==> src/rtl/micro_sequencer.sv <==
// micro_sequencer: microcode next-address generator with instruction register, memory-wait stalls and HALT parking.
// Optional SEQ_TIMEOUT_EN adds a stall watchdog that forces RESET_ADDR after WAIT_LIMIT stalled cycles.
module micro_sequencer #(
    parameter int ADDR_W = 9,
    parameter int CW_W = 39,
    parameter logic [ADDR_W-1:0] RESET_ADDR = 9'b000000000,
    parameter logic [ADDR_W-1:0] HALT_ADDR = 9'b011111111,
    parameter int WAIT_LIMIT = 255
) (
    input  logic              clk,
    input  logic              reset,
    input  logic              en,
    input  logic [CW_W-1:0]   ctrl_word,
    input  logic              z_flag,
    input  logic              hit,
    input  logic [15:0]       ins_data,
    output logic [ADDR_W-1:0] addr_ins,
    output logic [3:0]        operand1,
    output logic [3:0]        operand2,
    output logic              mem_stall,
    output logic              halted,
    output logic              mem_timeout
);
    logic [12:0] ir;
    logic [4:0] nop, op;
    logic [2:0] nstep, cond, memc;
    logic fetch, dread, hold, active, tmo;
    logic [ADDR_W-1:0] next;
    logic unused_bits;

    assign unused_bits = ^{ctrl_word[27:3], ins_data[15:13]};
    assign operand1 = ir[7:4];
    assign operand2 = ir[3:0];

    always_comb begin
        nop = ctrl_word[38:34];
        nstep = ctrl_word[33:31];
        cond = ctrl_word[30:28];
        memc = ctrl_word[2:0];
        fetch = memc == 3'b001;
        dread = memc == 3'b010;
        hold = (fetch || dread) && !hit;
        // a completing fetch decodes the opcode arriving on ins_data, not the stale IR
        op = fetch ? ins_data[12:8] : ir[12:8];
        next = dread ? {1'b1, nop, nstep}
             : cond == 3'b001 ? {~z_flag, nop, nstep}
             : cond == 3'b100 ? {1'b0, op, 3'b000}
             : {1'b0, nop, nstep};
        active = en && !halted && addr_ins != HALT_ADDR;
    end

`ifdef SEQ_TIMEOUT_EN
    localparam int CNT_W = $clog2(WAIT_LIMIT + 1);
    localparam logic [CNT_W-1:0] LAST = CNT_W'(WAIT_LIMIT - 1);
    logic [CNT_W-1:0] cnt;

    assign tmo = hold && cnt == LAST;

    always_ff @(posedge clk) begin
        if (reset) begin
            cnt <= '0;
            mem_timeout <= 1'b0;
        end else if (active) begin
            cnt <= (hold && !tmo) ? cnt + 1'b1 : '0;
            if (tmo) mem_timeout <= 1'b1;
        end
    end
`else
    logic unused_lim;
    assign unused_lim = WAIT_LIMIT[0];
    assign tmo = 1'b0;
    assign mem_timeout = 1'b0;
`endif

    always_ff @(posedge clk) begin
        if (reset) begin
            addr_ins <= RESET_ADDR;
            ir <= '0;
            mem_stall <= 1'b0;
            halted <= 1'b0;
        end else if (en && !halted) begin
            if (addr_ins == HALT_ADDR) begin
                halted <= 1'b1;
            end else if (tmo) begin
                addr_ins <= RESET_ADDR;
                mem_stall <= 1'b0;
            end else if (hold) begin
                mem_stall <= 1'b1;
            end else begin
                addr_ins <= next;
                mem_stall <= 1'b0;
                if (fetch) ir <= ins_data[12:0];
            end
        end
    end
endmodule
==> config.mk <==
export PLATFORM = asap7
export DESIGN_NAME = micro_sequencer
export DESIGN_NICKNAME = d
export VERILOG_FILES = /design/src/rtl/micro_sequencer.sv
export SDC_FILE = /design/constraint.sdc
export NUM_CORES = 1
export LEC_CHECK = 0
export BUFFER_PORTS_ARGS = -buffer_cell BUFx2_ASAP7_75t_R
export CAP_MARGIN = 20
export CORE_ASPECT_RATIO = 1.4
export CORE_MARGIN = 2
export CORE_UTILIZATION = 30
export CORNER = TC
export DETAILED_ROUTE_END_ITERATION = 16
export HOLD_SLACK_MARGIN = 2.0
export PLACE_DENSITY = 0.6
export SYNTH_ARGS = -nofsm -noshare
export SYNTH_HDL_FRONTEND = slang
export SYNTH_SLANG_ARGS = --single-unit
==> constraint.sdc <==
# times in ps, capacitances in fF
create_clock -name clk -period 260 [get_ports clk]
set_clock_uncertainty 10 [all_clocks]
set_input_delay 0 -clock clk [delete_from_list [all_inputs] [get_ports clk]]
set_output_delay 0 -clock clk [all_outputs]
set_load 1 [all_outputs]
* Word-level counts from Yosys, hierarchy flattened
Index checks and enable logic that the tools add are counted.
Word-level totals: bits in registers 24, input bits 60, logic and storage cells 26
Cells by class: eq/ne operators 5, mux-type cells 5, bitwise operators 3, reduce and logical (&&, ||, !) cells 9
Operators by type and width (number):
- $mux 9 | 2
- $eq 9x8->1 const B | 1
- $mux 8 | 1
- $eq 3x1->1 const B | 2
- $mux 5 | 1
- $reduce_and 2->1 | 2
- $reduce_and 4->1 | 1
- $eq 3x2->1 const B | 1
- $eq 3x3->1 const B | 1
- $not 1->1 | 3
- $reduce_and 3->1 | 1
- $logic_and 1x1->1 | 2
- $logic_not 1->1 | 2
- $logic_or 1x1->1 | 1
- $mux 1 | 1

* Depth between registers and ports, before layout
Gate-level depths: netlist of the first run.
depth in word-level cells 5, depth in mapped cells 8

* Least setup slack after synthesis of the first run
No wires, ideal clock.
path kind register to register, from register addr_ins[2], to register addr_ins[8], library setup time 20.1 ps, data arrival time 235.2 ps, path slack -5.3 ps, stages on the path, launching flop included 7, path buffers 1, period minus slack after synthesis 265.3 ps, path through DFFHQNx1 -> OR4x1 -> OR4x2 -> AND4x2 -> BUFx6f -> NAND2x1 -> OA211x2
Between the ends: longest elaborated chain between the ends 3
Ends and longest elaborated chain:
- start: declaration | RTL line 17 | output logic [ADDR_W-1:0] addr_ins,
- start signal: assignment | RTL line 90 | addr_ins <= next;
- $eq 9x8->1 | RTL line 82 | if (addr_ins == HALT_ADDR) begin
- $not 1->1 (no source line)
- $reduce_and 3->1 (no source line)
No other way between the ends. A chain may end at the register's enable or synchronous reset.

* Worst setup path in the final report of the first run
from register addr_ins[2], to register ir[2]
Between the ends: longest elaborated chain between the ends 3
Ends and longest elaborated chain:
- $eq 9x8->1 | RTL line 82
- $not 1->1 (no source line)
- $reduce_and 4->1 (no source line)
- end signal: assignment | RTL line 92 | if (fetch) ir <= ins_data[12:0];
- end: declaration | RTL line 24 | logic [12:0] ir;
No other way between the ends.

==> impl_metrics.tcl, run 1 <==
set metrics [dict create \
    leakage_uw 0.02793 \
    dpl-instance-area_um2 24.44 \
    switching_share 0.2658 \
    numCtsBuffers 3 \
    layout_commonest_cell "BUFx2" \
    relSlewSlack 0.6938 \
    io_buffers 50 \
    synthFlopType "DFFHQNx1" \
    vias_per_cell 5.090 \
    async_reset_ff_frac 0 \
    place_ws_ps -3.285 \
    report.final.slew_viol_count 0 \
    antenna-diode-count 0 \
    fp.dieH_um 13.52 \
    p_clk_frac 0.190 \
    seqPwrFrac 0.513 \
    grt_pass1_wl_um 790 \
    vias 1746 \
    combPwrFrac 0.297 \
    crit_arrival_ps 304 \
    min_period_ps 266.1 \
    syn_area_um2 19.41 \
    yosys_warnings 1 \
    synth_top_area_cell "DFFHQNx1" \
    clkTransAtPathRegs_ps 39 \
    insertion_delay_ps 49 \
    reg2reg_depth 6 \
    worstSetupEndpointType "flip-flop" \
    track_usage 0.04132 \
    fin_area_um2 30.30 \
    grt-ovfl-total 0 \
    p_switching_uw 60.34 \
    drcViolationCount 0 \
    cts_buffer_depth 2 \
    final_nets 337 \
    dp_hpwl_um 366.2 \
    setup_violations 13 \
    htree_levels 1 \
    critPathKind "reg -> reg" \
    grt_max_degree 19 \
    synth_cells 156 \
    fmax_mhz 3757 \
    clock_sinks 24 \
    tritoncts "built" \
    path_max_fanout 10 \
    ys_seq_elements 24 \
    grt_pass1_vias 1741 \
    fin_ws_ps -6.144 \
    worstMarginPinSlew_ps 97.98 \
    yosysSeqAreaShare 0.3606 \
    yosys.area.top_type_share 0.3606 \
    synthDistinctLibCells 27 \
    synth.area.top_cells "DFFHQNx1, OA211x2, INVx1, BUFx2, AO21x1" \
    boundaryPins 80 \
    failed_checks "setup timing" \
    syn-num-nets 216 \
    wl_per_cell_um 1.443 \
    root_buffer "BUFx2" \
    vdd_ir_drop_max_mv 1.890 \
    hold_path_depth 4 \
    final_layout_size_suffix_gt1_frac 0.6218 \
    drt-total-wl_um 495 \
    initial_core_util 0.3157 \
    power_density_nw_per_um2 7493 \
    fin_util 0.4929 \
    drv_cap 0 \
    critPathRequiredTime_ps 298 \
    hold_viol_final 0 \
    die_area_um2 145.9 \
    final_cell_mix "BUFx2, INVx1, DFFHQNx1" \
    internal_power_uw 166.6 \
    gp_congestion 0.5212 \
    finalCritPeriodShare 1.024 \
    rows 34 \
    firstDrtPassIters 4 \
    min_path_type "in -> reg" \
    start_kind "flip-flop" \
    area_growth_pct 56.12 \
    rsz0062_at_grt "true" \
    coreArea_um2 61.47 \
    ant_nets 0 \
    first_iter_violations 33 \
    die_width_um 10.80 \
    status "complete, but fails checks" \
    postSynthAreaPerCell_um2 0.1244 \
]
==> per-stage QoR <==
| stage | instances | hold WS (ps) | setup TNS [ps] | total power (µW) |
|---|---|---|---|---|
| 6_report | 343 | 2.622 | -41.18 | 227.0 |
| 5_1_grt | 343 | 1.921 | -149.1 | 235.4 |
| 4_1_cts | 334 | 2.258 | -56.78 | 224.6 |
| 3_5_place_dp | 267 | 17.43 | -11.42 | 169.9 |
| 3_3_place_gp | 267 | 17.12 | -4.873 | 169.6 |
| 2_1_floorplan | 156 | -1.313 | -10.10 | 151.8 |
==> synthesized netlist by cell type, types with 2 or more instances <==
master,count
BUFx2,13
OAI21x1,5
AOI211x1,5
AND3x1,5
DFFHQNx1,24
AO32x1,3
AO21x1,10
OR2x2,4
NOR2x1,2
AND4x2,2
BUFx6f,6
OA211x2,17
AOI21x1,3
NAND3x1,3
NAND2x1,7
NAND2x2,2
OR4x1,6
INVx1,30
==> layer usage <==
metal	track usage	wire length [µm]	vias up
M1	-	-	763
M2	0.08140	186	872
M3	0.08516	235	77
M4	0.01134	34	32
M5	0.02284	39	2
M6	0	0	0
M7	0	0	-
==> layout make-up <==
| cell class | instances | area, µm² |
|---|---|---|
| fillers | 365 | 31.17 |
| inverters | 31 | 1.385 |
| clock buffers | 3 | 0.2187 |
| repair buffers | 134 | 10.38 |
| flip-flops and latches | 24 | 6.998 |
| tie cells | 1 | 0.04374 |
| well taps | 68 | 1.983 |
| multi-input cells | 82 | 9.287 |
==> what timing repair did <==
action,CTS,global route
endpoints found under the setup margin,19,19
cloned,0,1
setup buffers,0,6
hold endpoints to repair,24,2
hold buffers,64,2
pin swaps,3,8
gates resized for setup,1,4
==> final timing paths <==
kind	start	endpoint	slack (ps)
worst min register to register	addr_ins[6]	addr_ins[6]	53
worst max register to register	addr_ins[2]	ir[2]	-6
worst max-delay path	addr_ins[2]	ir[2]	-6
worst min-delay path	en	ir[11]	3
==> cells by family after synthesis <==
logic type             synth area share
AO/OA/AOI/OAI                    0.2832
AND/OR/NAND/NOR                  0.1803
buffers and inverters            0.1653
XOR/XNOR                       0.008264
other                          0.002254
flip-flops                       0.3606
==> critical path, stage by stage, from the launching register on <==
cell and delay (ps):
DFFHQNx1 60, OR4x1 41, OR4x2 52, BUFx6f 24, BUFx12f 19, AO21x1 22
OA211x2 35
==> power groups by stage <==
stage               clock network [µW]  registers (µW)  logic, µW
floorplan                            0             122       30.1
CTS                               44.1             116       64.1
finish                            43.1             116       67.5
global placement                     0             121       48.3
detailed placement                   0             121       48.5
global route                      47.2             117       71.6
==> sequential cells by signal, summed over array words and instances, names as in the netlist <==
| signal | count |
|---|---|
| addr_ins | 9 |
| halted | 1 |
| ir | 13 |
| mem_stall | 1 |
Note: power is estimated with default switching activity, not from simulation.
==> run 2, diff against run 1 <==
--- a/config.mk
+++ b/config.mk
@@ -5,6 +5,7 @@
 export SDC_FILE = /design/constraint.sdc
 export NUM_CORES = 1
 export LEC_CHECK = 0
+export ABC_AREA = 1
 export BUFFER_PORTS_ARGS = -buffer_cell BUFx2_ASAP7_75t_R
 export CAP_MARGIN = 20
 export CORE_ASPECT_RATIO = 1.4
@@ -13,7 +14,7 @@
 export CORNER = TC
 export DETAILED_ROUTE_END_ITERATION = 16
 export HOLD_SLACK_MARGIN = 2.0
-export PLACE_DENSITY = 0.6
+export PLACE_DENSITY = 0.58
 export SYNTH_ARGS = -nofsm -noshare
 export SYNTH_HDL_FRONTEND = slang
 export SYNTH_SLANG_ARGS = --single-unit
==> impl_metrics.tcl, run 2 <==
set metrics [dict create \
    drv_cap 0 \
    synth_top_area_cell "DFFHQNx1" \
    yosysMostFrequentCell "OAI21x1" \
    largest_reg_flops 13 \
    async_reset_ff_frac 0 \
    die_width_um 11.59 \
    layout_commonest_cell "BUFx2" \
    r2r_setup_slack_ps 12 \
    hold_viol_final 0 \
    final_nets 382 \
    switching_share 0.3120 \
    synthDistinctLibCells 23 \
    post-cts-setup-buffer-count 0 \
    cts_buffer_depth 2 \
    critPathRequiredTime_ps 290 \
    crit_arrival_ps 278 \
    ant_nets 0 \
    cts_hold_buf 76 \
    htree_levels 1 \
    setup_violations 0 \
    report.final.slew_viol_count 0 \
    firstDrtPassIters 3 \
    wl_m2_um 217 \
    synth_common_cells "OAI21x1, INVx1, AOI21x1" \
    insertion_delay_ps 50 \
    io_buffers 50 \
    yosys.area.top_type_share 0.2890 \
    grt-ovfl-total 0 \
    seqPwrFrac 0.475 \
    m4RoutedLength_um 32 \
    rows 38 \
    yosys_warnings 1 \
    min_path_type "in -> reg" \
    synthFlopType "DFFHQNx1" \
    fp.dieH_um 14.63 \
    numCtsBuffers 3 \
    area_growth_pct 44.98 \
    ys_seq_elements 24 \
    tns_ps 0 \
    worstMarginPinSlew_ps 93.49 \
    final_layout_size_suffix_gt1_frac 0.4798 \
    first_iter_violations 27 \
    p_switching_uw 76.41 \
    root_buffer "BUFx2" \
    relSlewSlack 0.7078 \
    clkTransAtPathRegs_ps 42 \
    grt_pass1_vias 2124 \
    synth_cells 201 \
    rr_startpoint "addr_ins[5]" \
    drt-total-wl_um 571 \
    rr_endpoint "mem_stall" \
    postSynthAreaPerCell_um2 0.1205 \
    syn-num-nets 261 \
    status "completed" \
    syn_area_um2 24.22 \
    critPathKind "reg -> reg" \
    grt_max_degree 19 \
    tritoncts "built" \
    min_from "ctrl_word[31]" \
    top_register "ir" \
    finalCritPeriodShare 0.9533 \
    antenna-diode-count 0 \
    clock_sinks 24 \
    drcViolationCount 0 \
    synth.area.top_cells "DFFHQNx1, OAI21x1, AOI21x1, NAND3x1, NAND2x1" \
    cts_resized 0 \
    fmax_mhz 4035 \
    largestRegisters "ir (13), addr_ins (9)" \
    dp_hpwl_um 444.3 \
    nFillCells 434 \
    crit_path_end "mem_stall" \
    p_clk_frac 0.217 \
    dr_wl_m3_um 284 \
    boundaryPins 80 \
    min_period_ps 247.8 \
    final_cell_mix "BUFx2, OAI21x1, INVx1" \
    vias 2026 \
    reg2reg_depth 6 \
    gp_congestion 0.5130 \
    yosysSeqAreaShare 0.2890 \
    coreArea_um2 77.01 \
    path_max_fanout 18 \
    rsz0062_at_grt "false" \
    total_power_uw 244.9 \
    wl_per_cell_um 1.438 \
    grt_pass1_wl_um 951 \
    die_area_um2 169.6 \
    startpoint "addr_ins[5]" \
    power_density_nw_per_um2 6975 \
    worstSetupEndpointType "flip-flop" \
    start_kind "flip-flop" \
    vias_per_cell 5.103 \
    track_usage 0.04252 \
    combPwrFrac 0.308 \
    internal_power_uw 168.4 \
    initial_core_util 0.3145 \
    vdd_ir_drop_max_mv 2.056 \
    leakage_uw 0.02869 \
]
## run 2: worst min-delay path by stage
stage	cells past startpoint	endpoint
final	6	addr_ins[0]
after global routing	6	addr_ins[0]
after CTS	6	addr_ins[0]
after detailed placement	3	ir[3]
after global placement	3	ir[3]
after floorplan	2	ir[12]
## run 2: stage by stage
stage               setup WS (ps)  utilization  hold WS, ps  cells  cell area (µm²)
finish                      12.15       0.4559        5.101    397            35.11
global route                1.330       0.4559        5.415    397            35.11
CTS                         11.08       0.4559        4.113    397            35.11
detailed placement          18.57       0.3796        20.93    317            29.23
global placement            19.39       0.3796        20.32    317            29.23
floorplan                   26.40            -        1.458    201            24.22
## run 2: worst max-delay path: stages (launching register included)
cell	delay [ps]
DFFHQNx1	71
NOR2x1	25
NAND3x1	24
OAI21x1	19
BUFx3	44
AOI211x1	20
BUFx2	23
## run 2: kinds of logic after synthesis
| logic type | share of synthesized area |
|---|---|
| flops | 0.2890 |
| compound gates | 0.3076 |
| buf+inv | 0.1343 |
| simple gates | 0.2673 |
| other cells | 0.001806 |
## run 2: layout make-up
| type | instances | area, µm² | area share |
|---|---|---|---|
| flip-flops and latches | 24 | 6.998 | 0.1993 |
| clock buffers | 4 | 0.3353 | 0.009552 |
| inverters | 35 | 1.648 | 0.04693 |
| well taps | 76 | 2.216 | 0.06312 |
| tie cells | 1 | 0.04374 | 0.001246 |
| multi-input cells | 123 | 13.92 | 0.3966 |
| repair buffers | 134 | 9.944 | 0.2832 |
## run 2: routing by layer
metal / part of all wire / track usage
M2: 0.38 / 0.08186
M3: 0.50 / 0.09172
M4: 0.056 / 0.01120
M5: 0.063 / 0.02155
M6: 0 / 0
M7: 0 / 0
## run 2: power by group through the flow
stage | Combinational, µW | Sequential (µW) | Clock [µW]
floorplan | 39.4 | 121 | 0
global placement | 56.3 | 121 | 0
detailed placement | 56.6 | 121 | 0
CTS | 75.8 | 116 | 54.2
global route | 80.0 | 117 | 56.9
finish | 75.4 | 116 | 53.2
